## config.mk

```make
export PLATFORM = asap7
export DESIGN_NAME = mic_mem_if
export DESIGN_NICKNAME = d
export VERILOG_FILES = /design/src/rtl/mic_mem_if_pkg.sv /design/src/rtl/mic_mem_if_lane_sel.sv /design/src/rtl/mic_mem_if.sv
export SDC_FILE = /design/constraint.sdc
export NUM_CORES = 1
export LEC_CHECK = 0
export ABC_AREA = 1
export BUFFER_PORTS_ARGS = -buffer_cell BUFx2_ASAP7_75t_R
export CORE_ASPECT_RATIO = 2
export CORE_UTILIZATION = 45
export CORNER = TC
export DETAILED_ROUTE_END_ITERATION = 7
export PLACE_DENSITY = 0.7
export SLEW_MARGIN = 20
export SYNTH_ARGS = -nofsm -noshare
export SYNTH_HDL_FRONTEND = slang
export SYNTH_SLANG_ARGS = --single-unit
```

## constraint.sdc

```tcl
# times in ps, capacitances in fF
create_clock -name clk -period 592 [get_ports clk]
set_input_delay 59.2 -clock clk [delete_from_list [all_inputs] [get_ports clk]]
set_output_delay 59.2 -clock clk [all_outputs]
set_load 1 [all_outputs]
```

## src/rtl/mic_mem_if_pkg.sv

```systemverilog
// Shared types for the Mic memory interface: access-FSM states, access kind,
// and the derivation of the fetch-lane index width.
package mic_mem_if_pkg;

  typedef enum logic [1:0] {IDLE, DATA, FETCH} mem_state_t;

  typedef enum logic {ACC_READ, ACC_WRITE} acc_kind_t;

  // Number of lane-select bits in a fetch address (0 when a word is one unit).
  function automatic int lane_bits(input int word, input int mbr_w);
    return (word / mbr_w > 1) ? $clog2(word / mbr_w) : 0;
  endfunction

endpackage

```

## src/rtl/mic_mem_if_lane_sel.sv

```systemverilog
// Combinational lane mux: picks one MBR_W-wide unit out of a memory word,
// lane 0 being the least-significant unit.
module mic_lane_sel #(
  parameter int WORD  = 32,
  parameter int MBR_W = 8,
  parameter int LSW   = 2
) (
  input  logic [WORD-1:0]  word,
  input  logic [LSW-1:0]   lane,
  output logic [MBR_W-1:0] unit
);

  localparam int NL = WORD / MBR_W;

  always_comb begin
    unit = '0;
    for (int i = 0; i < NL; i++) begin
      if (int'(lane) == i) unit = word[i*MBR_W +: MBR_W];
    end
  end

endmodule

```

## src/rtl/mic_mem_if.sv

```systemverilog
// Memory interface between the Mic datapath and a single-port word memory:
// serialises data (MAR/MDR) and byte-fetch (PC/MBR) accesses with a fixed wait.
//
// state | meaning
// IDLE  | port free, requests sampled
// DATA  | data read or write in progress, fetch may be queued behind it
// FETCH | fetch-unit read in progress
module mic_mem_if
  import mic_mem_if_pkg::*;
#(
  parameter int WORD        = 32,
  parameter int NBITS       = 12,
  parameter int MBR_W       = 8,
  parameter int WAIT_CYCLES = 1,
  localparam int LB         = lane_bits(WORD, MBR_W)
) (
  input  logic                  clk,
  input  logic                  reset,
  input  logic                  rd_req,
  input  logic                  wr_req,
  input  logic                  fetch_req,
  input  logic [NBITS-1:0]      mar_in,
  input  logic [WORD-1:0]       mdr_in,
  input  logic [NBITS+LB-1:0]   pc_in,
  input  logic [WORD-1:0]       mem_in,
  output logic [NBITS-1:0]      mem_addr,
  output logic [WORD-1:0]       mem_out,
  output logic                  write_enb,
  output logic [WORD-1:0]       mdr_out,
  output logic                  mdr_valid,
  output logic [MBR_W-1:0]      mbr_out,
  output logic                  mbr_valid,
  output logic                  stall
);

  localparam int LSW = (LB > 0) ? LB : 1;
  localparam int CW  = $clog2(WAIT_CYCLES + 1);
  localparam logic [CW-1:0] CNT_LAST = CW'(WAIT_CYCLES - 1);
  localparam logic [CW-1:0] CNT_DONE = CW'(WAIT_CYCLES);

  mem_state_t           state;
  acc_kind_t            kind;
  logic [CW-1:0]        cnt;
  logic                 fetch_pend;
  logic [NBITS+LB-1:0]  pc_q;
  logic [LSW-1:0]       lane_idx;
  logic [MBR_W-1:0]     lane_unit;

  if (LB > 0) begin : g_lane
    assign lane_idx = pc_q[LSW-1:0];
  end else begin : g_nolane
    assign lane_idx = '0;
  end

  mic_lane_sel #(
    .WORD  (WORD),
    .MBR_W (MBR_W),
    .LSW   (LSW)
  ) u_lane_sel (
    .word (mem_in),
    .lane (lane_idx),
    .unit (lane_unit)
  );

  always_ff @(posedge clk or negedge reset) begin
    if (!reset) begin
      state      <= IDLE;
      kind       <= ACC_READ;
      cnt        <= '0;
      fetch_pend <= 1'b0;
      pc_q       <= '0;
      mem_addr   <= '0;
      mem_out    <= '0;
      write_enb  <= 1'b0;
      mdr_out    <= '0;
      mdr_valid  <= 1'b0;
      mbr_out    <= '0;
      mbr_valid  <= 1'b0;
      stall      <= 1'b0;
    end else begin
      mdr_valid <= 1'b0;
      mbr_valid <= 1'b0;
      case (state)
        IDLE: begin
          write_enb <= 1'b0;
          stall     <= 1'b0;
          if (wr_req || rd_req) begin
            state      <= DATA;
            stall      <= 1'b1;
            cnt        <= '0;
            kind       <= wr_req ? ACC_WRITE : ACC_READ;
            mem_addr   <= mar_in;
            fetch_pend <= fetch_req;
            if (wr_req) begin
              mem_out   <= mdr_in;
              write_enb <= 1'b1;
            end
            if (fetch_req) pc_q <= pc_in;
          end else if (fetch_req) begin
            state    <= FETCH;
            stall    <= 1'b1;
            cnt      <= '0;
            pc_q     <= pc_in;
            mem_addr <= pc_in[NBITS+LB-1:LB];
          end
        end
        DATA: begin
          if (cnt == CNT_LAST) begin
            cnt       <= CNT_DONE;
            write_enb <= 1'b0;
            if (kind == ACC_READ) begin
              mdr_out   <= mem_in;
              mdr_valid <= 1'b1;
            end
            // A queued fetch follows immediately without a pass through IDLE.
            if (fetch_pend) begin
              state      <= FETCH;
              cnt        <= '0;
              fetch_pend <= 1'b0;
              mem_addr   <= pc_q[NBITS+LB-1:LB];
            end else begin
              state <= IDLE;
              stall <= 1'b0;
            end
          end else begin
            cnt <= cnt + CW'(1);
          end
        end
        FETCH: begin
          if (cnt == CNT_LAST) begin
            cnt       <= CNT_DONE;
            mbr_out   <= lane_unit;
            mbr_valid <= 1'b1;
            state     <= IDLE;
            stall     <= 1'b0;
          end else begin
            cnt <= cnt + CW'(1);
          end
        end
        default: begin
          state <= IDLE;
          stall <= 1'b0;
        end
      endcase
    end
  end

endmodule
```

==> impl_metrics.toml, run 1 <==
[grt]
grt_overflow = 0
grt_pass1_vias = 5857
grt_pass1_wl_um = 2920
grt_max_degree = 73
track_usage_pct = 9.31

[clock_tree]
cts_hold_buf = 0
cts_setup_buffers = 0
cts_sinks = 107
tritoncts = "built"
root_buffer = "BUFx4"
cts_inserted_buffers = 9
clkTransAtPathRegs_ps = 31
cts_resized = 0
clock_latency_ps = 68
ctsHtreeMaxLevel = 3
clockBufferDepth = 2

[min_path]
min_path_cells = 2
worstHoldEndpoint = "mem_out[27]"
holdCritPathClass = "primary input to flip-flop"
hp-start = "mdr_in[27]"

[pwr]
pwr-share-comb_pct = 50.1
seqPwrFrac_pct = 39.5
power.switching_uw = 471
power_density_nw_per_um2 = 10800
p_int_uw = 655
power.share.clock_pct = 10.4
switching_share_pct = 41.8
peakVddDrop_v = 0.00311
leakagePower_uw = 0.0634

[synth]
ys_seq_area_share_pct = 48.7
ys_types = 26
syn_avg_cell_area_sq_um = 0.141
yosys_warnings = 1
syn_inst = 592
ys_ff_latch = 107
syn-cell-area_sq_um = 83.3

[critical_path]
critPathBufInv = 2
regToRegSetupSlack_ps = 220
r2r-end = "mdr_out[8]"
crit_chain = "INVx3, NOR2x2, AND3x1, BUFx6f, NAND2x1, OAI21x1"
crit_required_ps = 640
cpLargestDelayFamily = "simple AND/OR/NAND/NOR gates"
start_kind = "flip-flop"
cp-end-kind = "flip-flop"
max_stage_delay_ps = 102
reg2regPathDepth = 6
worstPathArrival_ps = 420
rr_startpoint = "state[1]"
crit_slowest_cell = "AND3x1"
cp_max_fo = 27
worstSetupPathType = "flip-flop to flip-flop"

[route]
routed_wl_um = 1860
ant_nets = 0
drt_iter0_drc = 147
dr_total_vias = 5929
vias_per_cell = 5.89
avgRoutedWirePerCell_um = 1.85
first_pass_iters = 2
drc = 0

[cells_and_area]
nets = 958
mostFrequentLayoutCell = "BUFx2"
drive_gt1_share_pct = 28.7
stdcell_count = 1007
final_core_util_pct = 57.4
antennaDiodeCount = 0
final_cell_mix = "BUFx2 (181), INVx1 (125), DFFASRHQNx1 (107), TIEHIx1 (107), OAI21x1 (84)"
syn2layout_area_growth_pct = 24.6

[timing]
hold_violations = 0
fmax_mhz = 2690
relSlewSlack_pct = 26.8
fin_crit_sh_pct = 62.8
worst_pin_slew_ps = 234
slew_violations = 0
min_period_ps = 372
finalClockSkew_ps = 4.60
grt_setup_unrepaired = "false"
setup_tns_ps = 0
setup_viol = 0
setup_slack_ps = 220

[die]
boundaryPins = 183
core_sq_um = 181
rows = 70
start_util_pct = 46.1
dieArea_sq_um = 247
die_y_um = 21.2
die_w_um = 11.6

[placed_design]
gp_congestion = 0.601
numPortBuffers = 182
dp.cells = 992
hpwl_um = 1510
place_ws_ps = 229

[run]
maxCapViolCount = 0

[run_status]
status = "finished, final reports clean"
how the worst max path moves through the flow:
| stage | from | endpoint | slack, ps | cells after the start |
|---|---|---|---|---|
| after floorplan | state[1] | mdr_out[15] | 361 | 8 |
| after global placement | state[1] | mdr_out[26] | 238 | 6 |
| after detailed placement | state[1] | mdr_out[0] | 229 | 6 |
| after CTS | state[1] | mdr_out[1] | 228 | 6 |
| after global routing | state[1] | mdr_out[8] | 211 | 6 |
| final | state[1] | mdr_out[8] | 220 | 6 |
cell families (layout without fill, tap and decap cells):
family	Yosys count	after routing	share of synthesized area, %
other	1	107	0.0525
buffers and inverters	163	332	11.5
flip-flops	107	107	48.7
AND/OR/NAND/NOR	151	151	17.3
AO/OA/AOI/OAI	170	170	22.5
sequential cells by signal (all words and copies together), names as in the netlist:
name,flops
stall,1
mem_out,32
pc_q,14
mdr_out,32
mbr_out,8
mbr_valid,1
write_enb,1
mdr_valid,1
mem_addr,12
kind,1
fetch_pend,1
cnt,1
state,2
metal layers:
layer / share of wire (%) / up-vias / wire length (um) / track usage, %
M1: - / 2253 / - / -
M2: 31 / 3220 / 571 / 16.8
M3: 56 / 330 / 1040 / 21.2
M4: 6.6 / 126 / 123 / 2.62
M5: 6.9 / 0 / 128 / 4.49
M6: 0 / 0 / 0 / 0
M7: 0 / - / 0 / 0
metrics by stage:
stage	power (uW)	hold slack, ps	cell area (sq um)
5_1_grt	1170	0.584	104
3_3_place_gp	1010	56.5	102
4_1_cts	1130	3.79	104
6_report	1130	6.31	104
3_5_place_dp	1020	57.0	102
2_1_floorplan	892	38.0	87.9
cell usage after synthesis (all sizes together):
| cell type | count | area share [%] |
|---|---|---|
| INV | 130 | 6.9 |
| NAND3 | 2 | 0.54 |
| TIEHI | 1 | 0.053 |
| AOI22 | 2 | 0.35 |
| NOR3 | 5 | 0.96 |
| BUF | 33 | 4.5 |
| DFFASRHQN | 107 | 49 |
| NOR2 | 60 | 6.4 |
| AOI21 | 21 | 2.9 |
| AO21 | 39 | 4.3 |
| OAI21 | 84 | 12 |
| OAI22 | 4 | 0.70 |
| OA21 | 20 | 2.5 |
| NAND2 | 62 | 7.0 |
| AND3 | 19 | 2.0 |
| OR3 | 3 | 0.32 |
power by group through the flow:
stage | Sequential (uW) | Clock [uW] | Combinational, uW
5_1_grt | 451 | 124 | 597
6_report | 445 | 117 | 564
3_5_place_dp | 452 | 0 | 568
4_1_cts | 445 | 118 | 569
3_3_place_gp | 450 | 0 | 560
2_1_floorplan | 432 | 0 | 459
cell type report:
| cell class | instances | area (sq um) |
|---|---|---|
| clock inverter | 3 | 0.262 |
| multi-input combinational | 321 | 33.1 |
| tie | 107 | 4.68 |
| timing repair buffer | 187 | 13.8 |
| sequential | 107 | 40.6 |
| tap | 140 | 4.08 |
| fill | 1010 | 76.9 |
| clock buffer | 12 | 1.44 |
| inverter | 130 | 5.79 |
(Power assumes the default switching activity.)
==> run 2, diff against run 1 <==
--- a/config.mk
+++ b/config.mk
@@ -11,7 +11,7 @@
 export CORE_UTILIZATION = 45
 export CORNER = TC
 export DETAILED_ROUTE_END_ITERATION = 7
-export PLACE_DENSITY = 0.7
+export PLACE_DENSITY = 0.73
 export SLEW_MARGIN = 20
 export SYNTH_ARGS = -nofsm -noshare
 export SYNTH_HDL_FRONTEND = slang
==> constraint.sdc (replaced) <==
# times in ps, capacitances in fF
create_clock -name clk -period 320 [get_ports clk]
set_input_delay 32 -clock clk [delete_from_list [all_inputs] [get_ports clk]]
set_output_delay 32 -clock clk [all_outputs]
set_load 1 [all_outputs]
==> impl_metrics.toml, run 2 (same netlist as run 1, synthesis figures left out) <==
[die]
rows = 70
die_w_um = 11.6
start_util_pct = 46.1
core_sq_um = 181
dieArea_sq_um = 247
die_y_um = 21.2
boundaryPins = 183

[clock_tree]
clock_latency_ps = 67
root_buffer = "BUFx4"
tritoncts = "built"
cts_inserted_buffers = 9
clockBufferDepth = 2
clkTransAtPathRegs_ps = 32
ctsHtreeMaxLevel = 3
cts_sinks = 107
cts_setup_buffers = 0
cts_resized = 0
cts_hold_buf = 145

[route]
drc = 0
drt_iter0_drc = 161
vias_per_cell = 5.61
first_pass_iters = 4
dr_total_vias = 6522
routed_wl_um = 1970
avgRoutedWirePerCell_um = 1.69
ant_nets = 0

[critical_path]
crit_slowest_cell = "DFFASRHQNx1"
crit_required_ps = 369
rr_startpoint = "state[1]"
cp-end-kind = "flip-flop"
worstSetupPathType = "flip-flop to flip-flop"
crit_chain = "NAND2x2, NOR2x1, BUFx10, NOR2x1, AO21x1"
start_kind = "flip-flop"
worstPathArrival_ps = 348
cp_max_fo = 64
crit_top_cell = "NOR2x1"
cpLargestDelayFamily = "flip-flops"
max_stage_delay_ps = 100
critPathBufInv = 1
crit_start = "state[1]"

[grt]
top_usage_layer = "M3"
m3_usage_pct = 24.3
track_usage_pct = 9.94
grt_pass1_wl_um = 3150
use_m2_pct = 17.4
grt_overflow = 0
grt_max_degree = 65
use_m4_pct = 2.41
grt_pass1_vias = 6421

[cells_and_area]
final_cell_mix = "BUFx2 (330), INVx1 (125), DFFASRHQNx1 (107), TIEHIx1 (107), OAI21x1 (84)"
fillers = 923
multi_input_area_sq_um = 33.1
nets = 1113
mostFrequentLayoutCell = "BUFx2"
antennaDiodeCount = 0
largest_registers = "mdr_out x32, mem_out x32, pc_q x14"
drive_gt1_share_pct = 39.6
syn2layout_area_growth_pct = 39.0
seqCellArea_sq_um = 40.6

[pwr]
leakagePower_uw = 0.0753
peakVddDrop_v = 0.00544
total_power_uw = 2150
power_density_nw_per_um2 = 18600

[run_status]
status = "finished, final reports clean"

[timing]
slew_violations = 0
hold_violations = 0
relSlewSlack_pct = 47.2
grt_setup_unrepaired = "false"
worst_pin_slew_ps = 169
setup_viol = 0
finalClockSkew_ps = 5.42
fin_crit_sh_pct = 93.5
setup_tns_ps = 0
min_period_ps = 299
fmax_mhz = 3340

[run]
maxCapViolCount = 0

[placed_design]
numPortBuffers = 182
gp_congestion = 0.548
hpwl_um = 1480

[min_path]
hp-start = "mem_in[29]"
holdCritPathClass = "primary input to flip-flop"
run 2: cell count changes in the layout (fill, tap and decap cells not counted), sizes merged:
| cell | delta |
|---|---|
| BUF | +157 |
| INV | -1 |
run 2: worst paths after layout:
check / endpoint / slack, ps / cells past startpoint
worst max-delay path: mem_out[10] / 21 / 5
worst min-delay path: mdr_out[29] / 2 / 4
worst max register to register: mem_out[10] / 21 / 5
worst min register to register: mdr_out[29] / 55 / 1
max in group asynchronous: mem_out[22] / 247 / 3
min in group asynchronous: mem_out[10] / 4 / 3
run 2: report_power, final:
part	switching [uW]	internal [uW]	total (uW)
combinational	609	487	1100
sequential	145	673	818
clock	127	111	238
total	881	1270	2150
run 2: per-stage QoR:
stage | hold slack [ps] | instance area, sq um | util, % | setup slack, ps | instances
after floorplan | 10.8 | 87.9 | - | 88.6 | 698
after global placement | 52.3 | 103 | 57.0 | 39.6 | 998
after detailed placement | 53.2 | 103 | 57.0 | 37.1 | 998
after CTS | 0.0777 | 115 | 63.9 | 37.0 | 1159
after global routing | -0.0129 | 116 | 64.1 | 13.6 | 1163
final | 1.50 | 116 | 64.1 | 20.8 | 1163
run 2: layer usage:
| metal | share of wire [%] | up-vias | wire, um |
|---|---|---|---|
| M1 | - | 2564 | - |
| M2 | 30 | 3511 | 587 |
| M3 | 58 | 343 | 1150 |
| M4 | 6.4 | 104 | 125 |
| M5 | 5.4 | 0 | 107 |
| M6 | 0 | 0 | 0 |
| M7 | 0 | - | 0 |
run 2: final cells by class:
class	count	share of cell area, %
multi-input cells	321	28.6
flip-flops and latches	107	35.0
inverters	130	5.00
repair buffers	342	22.0
well taps	140	3.53
clock buffers	14	1.60
tie cells	107	4.04
clock inverters	2	0.139
run 2: tightest hold or removal path: stages:
cell,delay (ps)
BUFx2,15
BUFx2,20
NAND2x1,13
OAI21x1,8
==> run 3, diff against run 2 <==
--- a/config.mk
+++ b/config.mk
@@ -7,6 +7,7 @@
 export LEC_CHECK = 0
 export ABC_AREA = 1
 export BUFFER_PORTS_ARGS = -buffer_cell BUFx2_ASAP7_75t_R
+export CAP_MARGIN = 30
 export CORE_ASPECT_RATIO = 2
 export CORE_UTILIZATION = 45
 export CORNER = TC
==> constraint.sdc (replaced) <==
# times in ps, capacitances in fF
create_clock -name clk -period 320 [get_ports clk]
set_input_delay 96 -clock clk [delete_from_list [all_inputs] [get_ports clk]]
set_output_delay 96 -clock clk [all_outputs]
set_load 1 [all_outputs]
==> impl_metrics.toml, run 3 (same netlist as run 1, synthesis figures left out) <==
[die]
dieArea_sq_um = 247
start_util_pct = 46.1
die_y_um = 21.2
boundaryPins = 183
core_sq_um = 181
die_w_um = 11.6
rows = 70

[pwr]
power.share.clock_pct = 9.8
switching_share_pct = 42.1
leakagePower_uw = 0.0653
power_density_nw_per_um2 = 19800
seqPwrFrac_pct = 39.1
peakVddDrop_v = 0.00527
pwr-share-comb_pct = 51.1
p_int_uw = 1210
power.switching_uw = 879

[route]
avgRoutedWirePerCell_um = 1.82
drt_iter0_drc = 160
first_pass_iters = 3
drc = 0
routed_wl_um = 1860
dr_total_vias = 5906
ant_nets = 0
vias_per_cell = 5.79

[cells_and_area]
syn2layout_area_growth_pct = 26.4
mostFrequentLayoutCell = "BUFx2"
largest_registers = "mdr_out x32, mem_out x32, pc_q x14"
stdcell_count = 1020
antennaDiodeCount = 0
nets = 971
drive_gt1_share_pct = 29.8
final_core_util_pct = 58.3
final_cell_mix = "BUFx2 (181), INVx1 (125), DFFASRHQNx1 (107), TIEHIx1 (107), OAI21x1 (84)"
design_area_sq_um = 105
fillers = 1035

[placed_design]
dp.cells = 1005
hpwl_um = 1530
placed_cell_area_sq_um = 104
numPortBuffers = 182
gp_congestion = 0.544

[clock_tree]
cts_inserted_buffers = 9
tritoncts = "built"
root_buffer = "BUFx4"
clockBufferDepth = 2
clock_latency_ps = 68
cts_setup_buffers = 0
ctsHtreeMaxLevel = 3
clkTransAtPathRegs_ps = 32
cts_resized = 0
cts_sinks = 107
cts_hold_buf = 0

[timing]
slew_violations = 0
fmax_mhz = 3440
min_period_ps = 291
worst_pin_slew_ps = 142
finalClockSkew_ps = 5.56
setup_viol = 0
relSlewSlack_pct = 55.6
setup_tns_ps = 0
fin_crit_sh_pct = 90.8
grt_setup_unrepaired = "false"
hold_violations = 0

[run]
maxCapViolCount = 0

[critical_path]
cp_max_fo = 50
cp-end-kind = "flip-flop"
worstSetupPathType = "flip-flop to flip-flop"
crit_required_ps = 368
start_kind = "flip-flop"
regToRegSetupSlack_ps = 29
worstPathArrival_ps = 339

[grt]
track_usage_pct = 9.27
grt_max_degree = 51
grt_overflow = 0
grt_pass1_vias = 5683
grt_pass1_wl_um = 2890

[run_status]
status = "finished, final reports clean"

[min_path]
holdCritPathClass = "primary input to async pin"
## run 3: area by class of cell
type	count	area [sq um]	share of cell area (%)
Clock buffer	10	1.09	1.04
Tie cell	107	4.68	4.45
Multi-Input combinational cell	321	33.1	31.5
Tap cell	140	4.08	3.88
Clock inverter	5	0.656	0.623
Sequential cell	107	40.6	38.5
Timing Repair Buffer	200	15.3	14.5
Inverter	130	5.79	5.50
## run 3: final timing paths
kind	startpoint	end	depth (start not counted)
worst max register to register	state[1]	mdr_out[27]	6
worst min register to register	mdr_out[11]	mdr_out[11]	1
worst min-delay path	reset	mdr_out[26]	1
worst max-delay path	state[1]	mdr_out[27]	6
min in group clk	mdr_in[29]	mem_out[29]	2
max in group asynchronous	reset	mem_addr[2]	2
## run 3: power groups by stage
stage               combinational, uW  sequential [uW]  clock [uW]
floorplan                         850              800           0
global placement                 1060              829           0
detailed placement               1070              832           0
CTS                              1080              818         208
global route                     1130              829         220
finish                           1070              816         205
## run 3: critical path, cell delays in order (launching register included)
cell and delay (ps):
DFFASRHQNx1 101, INVx3 26, NOR2x2 19, AND3x1 35
BUFx10 43, NAND2x1 21, OAI21x1 11
## run 3: per-stage QoR
stage          hold WS [ps]  worst slack, ps  total power (uW)
5_1_grt                31.6             19.5              2180
2_1_floorplan          54.8             68.3              1650
3_3_place_gp           56.1             35.8              1890
3_5_place_dp           56.6             34.3              1910
6_report               28.9             29.4              2090
4_1_cts                33.9             33.6              2100
## run 3: layer usage
layer  global-route usage, %  vias to the layer above  wire length (um)
M1                         -                     2279                 -
M2                      16.4                     3190               552
M3                      20.9                      317              1020
M4                      2.57                      120               127
M5                      5.18                        0               154
M6                         0                        0                 0
M7                         0                        -                 0
